[config.mk]
export PLATFORM = ihp-sg13g2
export DESIGN_NAME = store_narrow_unit_flat
export DESIGN_NICKNAME = d
export VERILOG_FILES = /design/src/rtl/cpu_mem_pkg.sv /design/src/rtl/store_narrow_unit_if.sv /design/src/rtl/trunc_check.sv /design/src/rtl/store_narrow_unit.sv /design/src/flat_wrapper.sv
export SDC_FILE = /design/constraint.sdc
export NUM_CORES = 1
export LEC_CHECK = 0
export ABC_CLOCK_PERIOD_IN_PS = 1920
export BUFFER_PORTS_ARGS = -buffer_cell sg13g2_buf_4
export CELL_PAD_IN_SITES_DETAIL_PLACEMENT = 0
export CELL_PAD_IN_SITES_GLOBAL_PLACEMENT = 1
export CORE_UTILIZATION = 40
export CTS_CLUSTER_SIZE = 7
export DETAILED_ROUTE_END_ITERATION = 10
export GPL_ROUTABILITY_DRIVEN = 0
export HOLD_SLACK_MARGIN = 0.03
export PLACE_DENSITY_LB_ADDON = 0.3
export SYNTH_ARGS = -nofsm -noshare
export SYNTH_HDL_FRONTEND = slang
export SYNTH_SLANG_ARGS = --single-unit
[constraint.sdc]
create_clock -name clk -period 1.92 [get_ports clk]
set_input_delay 0.384 -clock clk [delete_from_list [all_inputs] [get_ports clk]]
set_output_delay 0.384 -clock clk [all_outputs]
set_load 0.01 [all_outputs]
[src/rtl/cpu_mem_pkg.sv]
// Shared definitions for the CPU memory path: access-size encodings, store-unit
// states and the size-to-byte-count helper.
package cpu_mem_pkg;

  localparam logic [1:0] SZ_BYTE = 2'b00;
  localparam logic [1:0] SZ_HALF = 2'b01;
  localparam logic [1:0] SZ_WORD = 2'b10;
  localparam logic [1:0] SZ_ILL  = 2'b11;

  typedef enum logic [1:0] {
    StIdle = 2'd0,
    StSend = 2'd1,
    StDone = 2'd2,
    StErr  = 2'd3
  } state_e;

  // Number of bytes moved for a given access size; 0 for the illegal encoding.
  function automatic logic [2:0] byte_count(input logic [1:0] size);
    logic [2:0] n;
    case (size)
      SZ_BYTE: n = 3'd1;
      SZ_HALF: n = 3'd2;
      SZ_WORD: n = 3'd4;
      default: n = 3'd0;
    endcase
    return n;
  endfunction

endpackage

[src/rtl/store_narrow_unit_if.sv]
// Bundles the CPU store request channel, the byte-wide memory write channel
// and the completion/status pulses of the store narrowing unit.
interface store_narrow_unit_if #(
  parameter int unsigned ADDR_W = 32
);

  logic              req_valid;
  logic              req_ready;
  logic [ADDR_W-1:0] req_addr;
  logic [31:0]       req_data;
  logic [1:0]        req_size;
  logic              mem_valid;
  logic              mem_ready;
  logic [ADDR_W-1:0] mem_addr;
  logic [7:0]        mem_wdata;
  logic              done;
  logic              err;
  logic              trunc_ovf;

  // Environment side: the CPU issuing stores plus the memory accepting bytes.
  modport master (
    output req_valid, req_addr, req_data, req_size, mem_ready,
    input  req_ready, mem_valid, mem_addr, mem_wdata, done, err, trunc_ovf
  );

  // Store unit side.
  modport slave (
    input  req_valid, req_addr, req_data, req_size, mem_ready,
    output req_ready, mem_valid, mem_addr, mem_wdata, done, err, trunc_ovf
  );

endinterface

[src/rtl/trunc_check.sv]
// Flags a value that does not survive narrowing to byte/halfword as a signed
// quantity: the inverse of sign extension. Purely combinational.
module trunc_check
  import cpu_mem_pkg::*;
(
  input  logic [31:0] data,
  input  logic [1:0]  size,
  output logic        ovf
);

  // The low bits never influence representability.
  logic unused_low;
  assign unused_low = ^data[6:0];

  // Representable iff every discarded bit equals the new sign bit.
  always_comb begin
    ovf = 1'b0;
    case (size)
      SZ_BYTE: ovf = !((&data[31:7]) || !(|data[31:7]));
      SZ_HALF: ovf = !((&data[31:15]) || !(|data[31:15]));
      default: ovf = 1'b0;
    endcase
  end

endmodule

[src/rtl/store_narrow_unit.sv]
// Store narrowing unit: accepts a 32-bit store request, rejects illegal or
// misaligned ones, and otherwise writes the narrowed value little-endian to a
// byte-wide memory port, reporting whether truncation lost significant bits.
module store_narrow_unit
  import cpu_mem_pkg::*;
#(
  parameter int unsigned ADDR_W = 32
) (
  input logic          clk,
  input logic          rst_n,
  store_narrow_unit_if.slave bus
);

  state_e            state_q, state_d;
  logic [ADDR_W-1:0] addr_q;
  logic [31:0]       data_q;
  logic [2:0]        cnt_q;
  logic [1:0]        idx_q;
  logic              ovf_q;

  logic accept, bad_req, xfer, last, ovf_now;

  trunc_check u_trunc_check (
    .data (bus.req_data),
    .size (bus.req_size),
    .ovf  (ovf_now)
  );

  // Request decode: handshake, alignment and size legality, byte progress.
  always_comb begin
    accept  = bus.req_valid && (state_q == StIdle);
    bad_req = (bus.req_size == SZ_ILL)
           || ((bus.req_size == SZ_HALF) && bus.req_addr[0])
           || ((bus.req_size == SZ_WORD) && (bus.req_addr[1:0] != 2'b00));
    xfer    = (state_q == StSend) && bus.mem_ready;
    last    = ({1'b0, idx_q} == (cnt_q - 3'd1));
  end

  // State register.
  always_ff @(posedge clk or negedge rst_n) begin
    if (!rst_n) begin
      state_q <= StIdle;
    end else begin
      state_q <= state_d;
    end
  end

  // Next-state logic.
  always_comb begin
    state_d = state_q;
    case (state_q)
      StIdle:  if (accept) state_d = bad_req ? StErr : StSend;
      StSend:  if (xfer && last) state_d = StDone;
      StDone:  state_d = StIdle;
      StErr:   state_d = StIdle;
      default: state_d = StIdle;
    endcase
  end

  // Request capture at accept and byte index advance on each transfer.
  always_ff @(posedge clk or negedge rst_n) begin
    if (!rst_n) begin
      addr_q <= '0;
      data_q <= '0;
      cnt_q  <= '0;
      idx_q  <= '0;
      ovf_q  <= 1'b0;
    end else if (accept) begin
      addr_q <= bus.req_addr;
      data_q <= bus.req_data;
      cnt_q  <= byte_count(bus.req_size);
      idx_q  <= '0;
      ovf_q  <= ovf_now;
    end else if (xfer) begin
      idx_q  <= idx_q + 2'd1;
    end
  end

  // Outputs decode from registered state only, so reset clears them at once.
  always_comb begin
    bus.req_ready = (state_q == StIdle);
    bus.mem_valid = 1'b0;
    bus.mem_addr  = '0;
    bus.mem_wdata = '0;
    bus.done      = 1'b0;
    bus.err       = 1'b0;
    bus.trunc_ovf = 1'b0;
    case (state_q)
      StSend: begin
        bus.mem_valid = 1'b1;
        // Address wraps modulo 2^ADDR_W by construction.
        bus.mem_addr  = addr_q + ADDR_W'(idx_q);
        bus.mem_wdata = data_q[{idx_q, 3'b000} +: 8];
      end
      StDone: begin
        bus.done      = 1'b1;
        bus.trunc_ovf = ovf_q;
      end
      StErr:   bus.err = 1'b1;
      default: ;
    endcase
  end

endmodule

[src/flat_wrapper.sv]
// flat-port wrapper written by rule: the top's interface ports become plain ports
module store_narrow_unit_flat import cpu_mem_pkg::*;
#(
  parameter int unsigned ADDR_W = 32
)
  (clk, rst_n, bus_req_valid, bus_req_addr, bus_req_data, bus_req_size, bus_mem_ready, bus_req_ready, bus_mem_valid, bus_mem_addr, bus_mem_wdata, bus_done, bus_err, bus_trunc_ovf);
  store_narrow_unit_if #(.ADDR_W(ADDR_W)) bus_i ();
  input logic clk;
  input logic rst_n;
  input wire logic [$bits(bus_i.req_valid)-1:0] bus_req_valid;
  input wire logic [$bits(bus_i.req_addr)-1:0] bus_req_addr;
  input wire logic [$bits(bus_i.req_data)-1:0] bus_req_data;
  input wire logic [$bits(bus_i.req_size)-1:0] bus_req_size;
  input wire logic [$bits(bus_i.mem_ready)-1:0] bus_mem_ready;
  output wire logic [$bits(bus_i.req_ready)-1:0] bus_req_ready;
  output wire logic [$bits(bus_i.mem_valid)-1:0] bus_mem_valid;
  output wire logic [$bits(bus_i.mem_addr)-1:0] bus_mem_addr;
  output wire logic [$bits(bus_i.mem_wdata)-1:0] bus_mem_wdata;
  output wire logic [$bits(bus_i.done)-1:0] bus_done;
  output wire logic [$bits(bus_i.err)-1:0] bus_err;
  output wire logic [$bits(bus_i.trunc_ovf)-1:0] bus_trunc_ovf;
  assign bus_i.req_valid = bus_req_valid;
  assign bus_i.req_addr = bus_req_addr;
  assign bus_i.req_data = bus_req_data;
  assign bus_i.req_size = bus_req_size;
  assign bus_i.mem_ready = bus_mem_ready;
  assign bus_req_ready = bus_i.req_ready;
  assign bus_mem_valid = bus_i.mem_valid;
  assign bus_mem_addr = bus_i.mem_addr;
  assign bus_mem_wdata = bus_i.mem_wdata;
  assign bus_done = bus_i.done;
  assign bus_err = bus_i.err;
  assign bus_trunc_ovf = bus_i.trunc_ovf;
  store_narrow_unit #(.ADDR_W(ADDR_W)) u_core (.clk(clk), .rst_n(rst_n), .bus(bus_i));
endmodule
==> summary.txt, run 1 <==
STA
  – Max_slew headroom: about 82%
  – Final setup fails: 3
  – Final worst path period need: about 1900 ps
  – F_max: 0.516 GHz
  – Final Cycle Share: 101%
  – Setup WS post-layout: -16.7 ps
  – Hold slack: 244 ps
  – Final Slew Violations: 0
  – Max-fanout violation count: 1
  – Worst Max-Slew Pin Slew: 449 ps
  – RSZ-0062 raised after global routing: true
  – Hold Violations, Final: 0
  – Clock Skew: 4.07 ps

Run
  – Maxcap violations: 0

Synth
  – Synthesized area: 7190 um^2
  – Mapped Cells: ~360
  – Post-synthesis net count: 432
  – Synth cell types: 30
  – Register area share after synthesis: 49.1%
  – Area share of and/or/nand/nor cells after synthesis: 17.6%
  – Compound-cell area share of the yosys netlist: 2.42%
  – Yosys reg bits: 72
  – Mux contribution to synthesized area: between 20% and 30%
  – Mean Syn Cell Area: 19.8 um^2
  – Top_reg_cell synth: dfrbpq_1
  – Post-synthesis xor/xnor area fraction: 6.87%
  – Yosys synthesis warning count: 1
  – Largest family of logic cells by synthesized area: multiplexers

Clock tree
  – Clock latency at the later pin of the worst-skew pair: 330 ps
  – Reg clk slew, reported paths: 30 ps
  – H-tree levels: 4
  – CTS tree: done
  – Clk root buf: buf_4
  – CTS Buffer Depth: 2
  – TritonCTS Buffers: 17
  – # clock sinks: 72

Floorplanning
  – Area of the die: 28600 um^2
  – Initial core utilization: 40.7%
  – Row Count: 35
  – Tap cell count: 0
  – Ports: 115
  – DIE HEIGHT: 169 um
  – Core Region: about 18000 um^2
  – Die Wd: 169 um

Critical path
  – Crit-path max cell delay: roughly 210 ps
  – Worst Setup SP: u_core.idx_q[1]
  – Critical path fanouts, max: 8
  – CP Class: reg2out
  – Worst-path cell chain: a22oi_1 > buf_1 > nor4_2 > buf_2 > nand4_1 > xor2_1 > nor2_1 > buf_4
  – Worst path required time: between 1500 and 2000 ps
  – CP Launch Type: register
  – Critical-path top delay cell: nor4_2
  – Worst r2r src: u_core.state_q[0]
  – Worst EP arrival: 1550 ps
  – Endpoint type of the worst setup path: output pin

Cells and area
  – Share of cells above drive strength 1: 33.1%
  – Area grow syn2layout: 35.8%
  – Final net count: 614
  – # diodes: 0
  – Finished Layout Cells: 550
  – Final instance area: between 9000 and 10000 um^2

Placement
  – Port Buffers: 114
  – Post-Place Cells: 492
  – Post-DP HPWL: 12400 um
  – Placed cell areas: 8920 um^2

Routing
  – DRT iter0 DRCs: 166
  – ANT nets after route: 0
  – Avg WL per Cell: between 20 and 30 um
  – Routed wire length: 15900 um
  – Drt via density: 5.89
  – # DRC: 0
  – Vias: 3238
  – First-pass detailed-route iteration total: 4

Global routing
  – First-pass GRT wire length: 24800 um
  – Vias in the first global route: roughly 3600
  – Gr usage total: 7.75%
  – Grt ovf: 0
  – Largest net degree at the start of global routing: 17
  – Initial antenna violation count: 0

Pwr
  – Max IR drop VDD: 0.00677 V
  – Power Total: 7.41 mW
  – Internal: roughly 5.5 mW
  – Pwr dens: 759 nW/um^2
  – Sequential share of power: 46.8%
  – Leakage: roughly 570 nW
  – Sw Share: 26.2%
  – Clock power share: 14.2%
  – NetSw: 1.94 mW
  – Combinational power share: 39.0%

Worst hold path
  – Hold Crit Class: in2reg
  – Hold path start: bus_req_data[4]

Status
  – Violated checks: max-fanout violations, negative setup slack
  – Outcome: finished with violations
==> metal layers <==
| layer | vias up | GRT usage (%) | routed length, um |
|---|---|---|---|
| Metal3 | 22 | 13.7 | 7820 |
| Metal5 | - | 0 | 0 |
| Metal2 | 1496 | 17.6 | 7970 |
| Metal1 | 1720 | - | - |
| Metal4 | 0 | 0 | 115 |
==> Yosys cell counts (5+ instances only) <==
cell / instances / area share, %
buf_1: 15 / 1.5
nand4_1: 24 / 3.6
nand2_1: 16 / 1.6
nor4_1: 7 / 1.1
mux2_1: 64 / 16
xor2_1: 26 / 5.3
and2_1: 10 / 1.3
nor2_1: 39 / 3.9
dfrbpq_1: 72 / 49
xnor2_1: 8 / 1.6
o21ai_1: 9 / 1.1
mux4_1: 8 / 4.2
buf_2: 9 / 1.1
nand3_1: 11 / 1.4
nand2b_1: 5 / 0.63
nor2b_1: 10 / 1.3
==> cell usage in the layout, fill, tap and decap left out, types with 3 or more instances in the layout <==
cell type / netlist / routed
a22oi_1: 3 / 3
and2_1: 10 / 10
and3_1: 3 / 3
buf_1: 15 / 55
buf_2: 9 / 17
buf_4: 0 / 112
buf_8: 2 / 22
dfrbpq_1: 72 / 53
dfrbpq_2: 0 / 19
inv_1: 4 / 12
mux2_1: 64 / 64
mux4_1: 8 / 8
nand2_1: 16 / 14
nand2b_1: 5 / 5
nand3_1: 11 / 11
nand4_1: 24 / 24
nor2_1: 39 / 35
nor2_2: 0 / 4
nor2b_1: 10 / 10
nor4_1: 7 / 7
nor4_2: 3 / 3
o21ai_1: 9 / 9
or2_1: 3 / 3
xnor2_1: 8 / 8
xor2_1: 26 / 26
==> logic make-up after synthesis <==
group / after synthesis
and+or+nand+nor: 137
muxes: 72
DFF: 72
xor gates and xnor gates: 34
buffers and inverters: 30
AOI/OAI and AO/OA: 17
==> area by class of cell <==
| type | instances | area, um^2 |
|---|---|---|
| fill | 936 | 7900 |
| sequential | 72 | 3560 |
| multi-input combinational | 260 | 3430 |
| timing repair buffer | 189 | 2310 |
| clock buffer | 17 | 392 |
| clock inverter | 8 | 43.5 |
| inverter | 4 | 21.8 |
==> critical path, delay by kind of cell (launching register included) <==
| family | cells | cell delay (ps) |
|---|---|---|
| compound gates | 1 | 100 |
| xor+xnor | 1 | 130 |
| buf+inv | 3 | 380 |
| flops | 1 | 190 |
| simple gates | 3 | 420 |
==> path summary, 6_finish.rpt <==
path	to	slack (ps)	cells past startpoint
min in group asynchronous	u_core.data_q[9]	250	1
hold / removal	u_core.data_q[4]	240	2
hold reg to reg	u_core.cnt_q[0]	310	2
setup / recovery	bus_mem_addr[30]	-20	8
max in group asynchronous	u_core.data_q[31]	1160	3
setup reg to reg	u_core.data_q[0]	470	6
==> flip-flops by register name (all words and copies together), names as in the netlist <==
register and cells:
u_core.addr_q 32, u_core.cnt_q 3, u_core.data_q 32, u_core.idx_q 2
u_core.ovf_q 1, u_core.state_q 2
==> timing repair <==
action,in CTS,in global routing
gates resized for setup,12,30
setup endpoints to repair,26,26
pin swaps,12,23
hold buffers,0,0
setup buffers,17,17
hold endpoints to repair,0,0
==> power groups by stage <==
stage | sequential [mW] | combinational, mW | clock [mW]
floorplan | 3.32 | 1.70 | 0
global route | 3.54 | 3.16 | 1.14
finish | 3.47 | 2.89 | 1.05
CTS | 3.46 | 2.79 | 1.07
detailed placement | 3.48 | 2.68 | 0
global placement | 3.47 | 2.67 | 0
==> metrics by stage <==
step                      utilization (%)  setup TNS, ps  setup WS [ps]
after floorplan                         -              0            413
after global placement               50.5              0            212
after detailed placement             50.5              0            144
after CTS                            53.9           -123          -48.1
after global routing                 55.3          -2310           -176
final                                55.3          -22.5          -16.7
Power figures use the tool's default switching activity.
==> inputs of run 2 (changes only) <==
--- a/config.mk
+++ b/config.mk
@@ -10,6 +10,7 @@
 export CELL_PAD_IN_SITES_DETAIL_PLACEMENT = 0
 export CELL_PAD_IN_SITES_GLOBAL_PLACEMENT = 1
 export CORE_UTILIZATION = 40
+export CTS_BUF_LIST = sg13g2_buf_16
 export CTS_CLUSTER_SIZE = 7
 export DETAILED_ROUTE_END_ITERATION = 10
 export GPL_ROUTABILITY_DRIVEN = 0
==> summary.txt, run 2 (synthesis results as in run 1) <==
Routing
  – DRT iter0 DRCs: 161
  – # DRC: 0
  – Drt via density: 5.95
  – DR WL Metal4: around 120 um
  – Vias: approximately 3200
  – ANT nets after route: 0
  – WL Metal2: roughly 8000 um
  – WL Metal3: around 7700 um
  – First-pass detailed-route iteration total: 6
  – Avg WL per Cell: 29.5 um
  – Routed wire length: 15800 um

Global routing
  – Initial antenna violation count: 0
  – Vias in the first global route: 3620
  – Grt ovf: 0
  – Gr usage total: 7.71%
  – Largest net degree at the start of global routing: 17
  – First-pass GRT wire length: 24600 um

Clock tree
  – CTS Buffer Depth: 2
  – Clock latency at the later pin of the worst-skew pair: 210 ps
  – Clk root buf: buf_16
  – # clock sinks: 72
  – Reg clk slew, reported paths: roughly 20 ps
  – CTS tree: done
  – H-tree levels: 4
  – CTS hold repair buffers: 0
  – TritonCTS Buffers: 17

STA
  – Setup WS post-layout: 70.6 ps
  – Final setup fails: 0
  – F_max: around 0.54 GHz
  – Clock Skew: 5.69 ps
  – Hold slack: just over 300 ps
  – Final worst path period need: 1850 ps
  – Final Slew Violations: 0
  – RSZ-0062 raised after global routing: true
  – Hold Violations, Final: 0
  – Max_slew headroom: 81.8%
  – Fin Setup TNS: 0 ps
  – Max-fanout violation count: 1
  – Worst Max-Slew Pin Slew: roughly 460 ps
  – Final Cycle Share: between 90 and 100%

Floorplanning
  – DIE HEIGHT: 169 um
  – Row Count: 35
  – Ports: 115
  – Tap cell count: 0
  – Die Wd: 169 um
  – Core Region: ~18000 um^2
  – Area of the die: 28600 um^2
  – Initial core utilization: 40.7%

Pwr
  – Leakage: 570 nW
  – Sequential share of power: 43.4%
  – Pwr dens: 809 nW/um^2
  – Sw Share: ~25%
  – NetSw: 2.00 mW
  – Clock power share: about 22%
  – Combinational power share: roughly 34%
  – Internal: roughly 6 mW
  – Max IR drop VDD: around 0.0098 V

Critical path
  – Worst Setup SP: u_core.addr_q[8]
  – Worst path required time: approximately 1500 ps
  – R2R depth: 6
  – Worst reg2reg endpoint: u_core.data_q[0]
  – Worst EP arrival: 1470 ps
  – Crit-path max cell delay: 200 ps
  – CP dominant cell by count: buf_1
  – Critical path fanouts, max: 6
  – Worst Setup EP: bus_mem_addr[22]
  – Reg2reg setup slack: between 400 and 500 ps
  – CP Launch Type: register
  – CP Class: reg2out
  – Endpoint type of the worst setup path: output pin
  – Worst-path cell chain: nand4_1 > buf_1 > nor4_2 > buf_2 > nand3_1 > buf_1 > xor2_1 > nor2_1 > buf_4
  – Critical-path top delay cell: dfrbpq_2
  – Worst r2r src: u_core.state_q[0]

Cells and area
  – # diodes: 0
  – Commonest non-fill, non-tap cells in the layout: buf_4, mux2_1, dfrbpq_1
  – Final net count: 600
  – Area grow syn2layout: 38.3%
  – Top flop regs: u_core.addr_q: 32 flops, u_core.data_q: 32 flops, u_core.cnt_q: 3 flops
  – Share of cells above drive strength 1: between 20% and 30%
  – Final instance area: 9940 um^2
  – Commonest non-fill, non-tap cell in the layout: buf_4
  – Filler cells: 928
  – Finished Layout Cells: approximately 540

Placement
  – Post-Place Cells: 492
  – Placement Setup Slack: 144 ps
  – Placed cell areas: slightly below 9000 um^2
  – Post-DP HPWL: 12400 um
  – Port Buffers: 114

Worst hold path
  – Hold Crit Class: reg2reg

Status
  – Violated checks: max-fanout violations
  – Outcome: finished with violations

Run
  – Maxcap violations: 0
run 2: cell count changes in the layout (fill, tap and decap cells not counted), sizes merged:
cell  previous run  this run
buf            206       192
run 2: layout make-up:
class	count	area (um^2)	area share, %
Clock buffer	17	771	7.76
Clock inverter	8	43.5	0.438
Inverter	4	21.8	0.219
Sequential cell	72	3550	35.7
Timing Repair Buffer	175	2160	21.7
Multi-Input combinational cell	260	3400	34.2
run 2: how the worst min path moves through the flow:
stage | start | endpoint | slack, ps | cells past startpoint
floorplan | u_core.cnt_q[0] | u_core.cnt_q[0] | 270 | 2
global placement | u_core.cnt_q[0] | u_core.cnt_q[0] | 290 | 2
detailed placement | u_core.cnt_q[0] | u_core.cnt_q[0] | 300 | 2
CTS | u_core.cnt_q[0] | u_core.cnt_q[0] | 310 | 2
global route | u_core.data_q[6] | u_core.data_q[6] | 330 | 1
finish | u_core.cnt_q[0] | u_core.cnt_q[0] | 300 | 2
run 2: power groups by stage:
stage | Combinational [mW] | Clock [mW] | Sequential, mW
2_1_floorplan | 1.70 | 0 | 3.32
4_1_cts | 2.71 | 1.82 | 3.47
5_1_grt | 3.02 | 1.88 | 3.57
3_3_place_gp | 2.67 | 0 | 3.47
3_5_place_dp | 2.68 | 0 | 3.48
6_report | 2.75 | 1.80 | 3.49
run 2: layer usage:
layer	GRT usage (%)	share of wire (%)	up-vias
Metal1	-	-	1690
Metal2	17.6	50	1476
Metal3	13.6	49	23
Metal4	0	0.76	0
Metal5	0	0	-
run 2: worst max-delay path, delay by kind of cell, from the launching register on:
kind,cells,cell delay (ps)
simple gates,4,460
xor+xnor,1,100
buf+inv,4,480
flops,1,200
run 2: repair_timing:
action,in CTS,in global routing
gates cloned,0,0
endpoints found under the setup margin,17,21
setup buffers,3,16
gates resized for setup,1,17
pin swaps,3,15
run 2: per-stage QoR:
stage	power [mW]	utilization [%]
4_1_cts	8.00	55.3
5_1_grt	8.46	56.3
6_report	8.04	56.3
3_5_place_dp	6.17	50.5
3_3_place_gp	6.14	50.5
2_1_floorplan	5.02	-
==> inputs of run 3 (changes only) <==
--- a/config.mk
+++ b/config.mk
@@ -16,6 +16,8 @@
 export GPL_ROUTABILITY_DRIVEN = 0
 export HOLD_SLACK_MARGIN = 0.03
 export PLACE_DENSITY_LB_ADDON = 0.3
+export REMOVE_ABC_BUFFERS = 1
 export SYNTH_ARGS = -nofsm -noshare
 export SYNTH_HDL_FRONTEND = slang
 export SYNTH_SLANG_ARGS = --single-unit
+export TNS_END_PERCENT = 1
==> summary.txt, run 3 (synthesis results as in run 1) <==
Global routing
  – Metal4 Track Usage GR: 0%
  – Grt Metal3 use: 12.2%
  – Grt ovf: 0
  – First-pass GRT wire length: 23600 um
  – Largest net degree at the start of global routing: 17
  – Grt peak-use layer: Metal2
  – Gr usage total: 7.47%
  – GRT Metal2 Usage: between 10% and 20%
  – Initial antenna violation count: 0
  – Vias in the first global route: 3425

Cells and area
  – Commonest non-fill, non-tap cell in the layout: buf_4
  – # diodes: 0
  – Area grow syn2layout: 38.2%
  – Top flop regs: u_core.addr_q: 32 flops, u_core.data_q: 32 flops, u_core.cnt_q: 3 flops
  – Commonest non-fill, non-tap cells in the layout: buf_4, mux2_1, dfrbpq_1
  – Final net count: 600
  – Share of cells above drive strength 1: approximately 29%

Pwr
  – Max IR drop VDD: 0.0123 V
  – NetSw: 1.99 mW
  – Internal: approximately 6.0 mW
  – Sequential share of power: 43.2%
  – Clock power share: 22.6%
  – Combinational power share: 34.2%
  – Pwr dens: 806 nW/um^2
  – Power Total: between 8 and 9 mW
  – Sw Share: 24.8%
  – Leakage: 570 nW

Critical path
  – Critical path fanouts, max: 8
  – CP Launch Type: register
  – Worst EP arrival: ~1500 ps
  – Endpoint type of the worst setup path: output pin
  – Worst path required time: 1540 ps
  – CP Class: reg2out

Placement
  – Post-DP HPWL: roughly 12000 um
  – Port Buffers: 114

Clock tree
  – H-tree levels: 4
  – CTS tree: done
  – # clock sinks: 72
  – Clk root buf: buf_16
  – Reg clk slew, reported paths: 20 ps
  – CTS hold repair buffers: 0
  – Clock latency at the later pin of the worst-skew pair: 220 ps
  – TritonCTS Buffers: 17
  – CTS Buffer Depth: 2

Floorplanning
  – Row Count: 35
  – Initial core utilization: slightly above 40%
  – DIE HEIGHT: 169 um
  – Core Region: ~18000 um^2
  – Area of the die: 28600 um^2
  – Tap cell count: 0
  – Ports: 115
  – Die Wd: 169 um

STA
  – Final worst path period need: about 1900 ps
  – RSZ-0062 raised after global routing: true
  – Final setup fails: 0
  – Worst Max-Slew Pin Slew: 453 ps
  – Clock Skew: roughly 23 ps
  – Max-fanout violation count: 1
  – Hold Violations, Final: 0
  – Final Cycle Share: 97.5%
  – F_max: ~0.53 GHz
  – Fin Setup TNS: 0 ps
  – Max_slew headroom: roughly four fifths
  – Final Slew Violations: 0

Routing
  – DRT iter0 DRCs: 162
  – First-pass detailed-route iteration total: 4
  – Avg WL per Cell: 29.2 um
  – Vias: approximately 3100
  – Drt via density: 5.85
  – Routed wire length: approximately 16000 um
  – # DRC: 0
  – ANT nets after route: 0

Run
  – Maxcap violations: 0

Status
  – Violated checks: max-fanout violations
  – Outcome: finished with violations

Worst hold path
  – Hold Crit Class: reg2reg
## run 3: changes by cell type in the layout (fill, tap and decap cells not counted)
| cell | previous run | this run |
|---|---|---|
| buf_4 | 115 | 116 |
| buf_8 | 2 | 1 |
| nor3_1 | 2 | 1 |
| buf_2 | 10 | 7 |
| nor3_2 | 0 | 1 |
| buf_1 | 48 | 51 |
## run 3: final timing paths
| kind | from | to | slack [ps] | cells past startpoint |
|---|---|---|---|---|
| max in group asynchronous | rst_n | u_core.addr_q[31] | 980 | 3 |
| hold reg to reg | u_core.cnt_q[0] | u_core.cnt_q[0] | 300 | 2 |
| hold / removal | u_core.cnt_q[0] | u_core.cnt_q[0] | 300 | 2 |
| setup reg to reg | u_core.state_q[0] | u_core.data_q[0] | 590 | 5 |
| setup / recovery | u_core.addr_q[6] | bus_mem_addr[18] | 50 | 7 |
| min in group asynchronous | rst_n | u_core.data_q[19] | 390 | 1 |
## run 3: cell type report
type | instances | area [um^2]
Timing Repair Buffer | 175 | 2140
Clock buffer | 17 | 771
Multi-Input combinational cell | 260 | 3410
Clock inverter | 8 | 43.5
Sequential cell | 72 | 3550
Inverter | 4 | 21.8
Fill cell | 911 | 7720
## run 3: layer usage
metal   routed length (um)  share of wire, %
Metal5                   0                 0
Metal4                 171               1.1
Metal3                7050                45
Metal2                8430                54
## run 3: power groups by stage
stage / combinational (mW) / clock, mW / sequential (mW)
6_report: 2.74 / 1.81 / 3.46
5_1_grt: 2.99 / 1.90 / 3.53
4_1_cts: 2.70 / 1.83 / 3.46
3_5_place_dp: 2.67 / 0 / 3.47
3_3_place_gp: 2.66 / 0 / 3.45
2_1_floorplan: 1.61 / 0 / 3.40
## run 3: what timing repair did
action	CTS	global route
endpoints found under the setup margin	15	25
pin swaps	2	17
setup buffers	2	16
resized for setup	3	18
## run 3: worst max-delay path, stage by stage, from the launching register on
cell,delay (ps)
dfrbpq_2,200
nand4_1,150
nor4_2,240
buf_4,190
nand4_1,140
xor2_1,140
nor2_1,80
buf_4,110
## run 3: per-stage QoR
step                instance area, um^2  utilization, %  cells  hold WS [ps]  setup slack (ps)
finish                             9930            56.3    536           298              47.1
floorplan                          6950               -    336           272              -109
detailed placement                 8920            50.5    493           293               130
global route                       9930            56.3    536           300              -104
CTS                                9750            55.3    520           300             -12.8
global placement                   8920            50.5    493           293               183
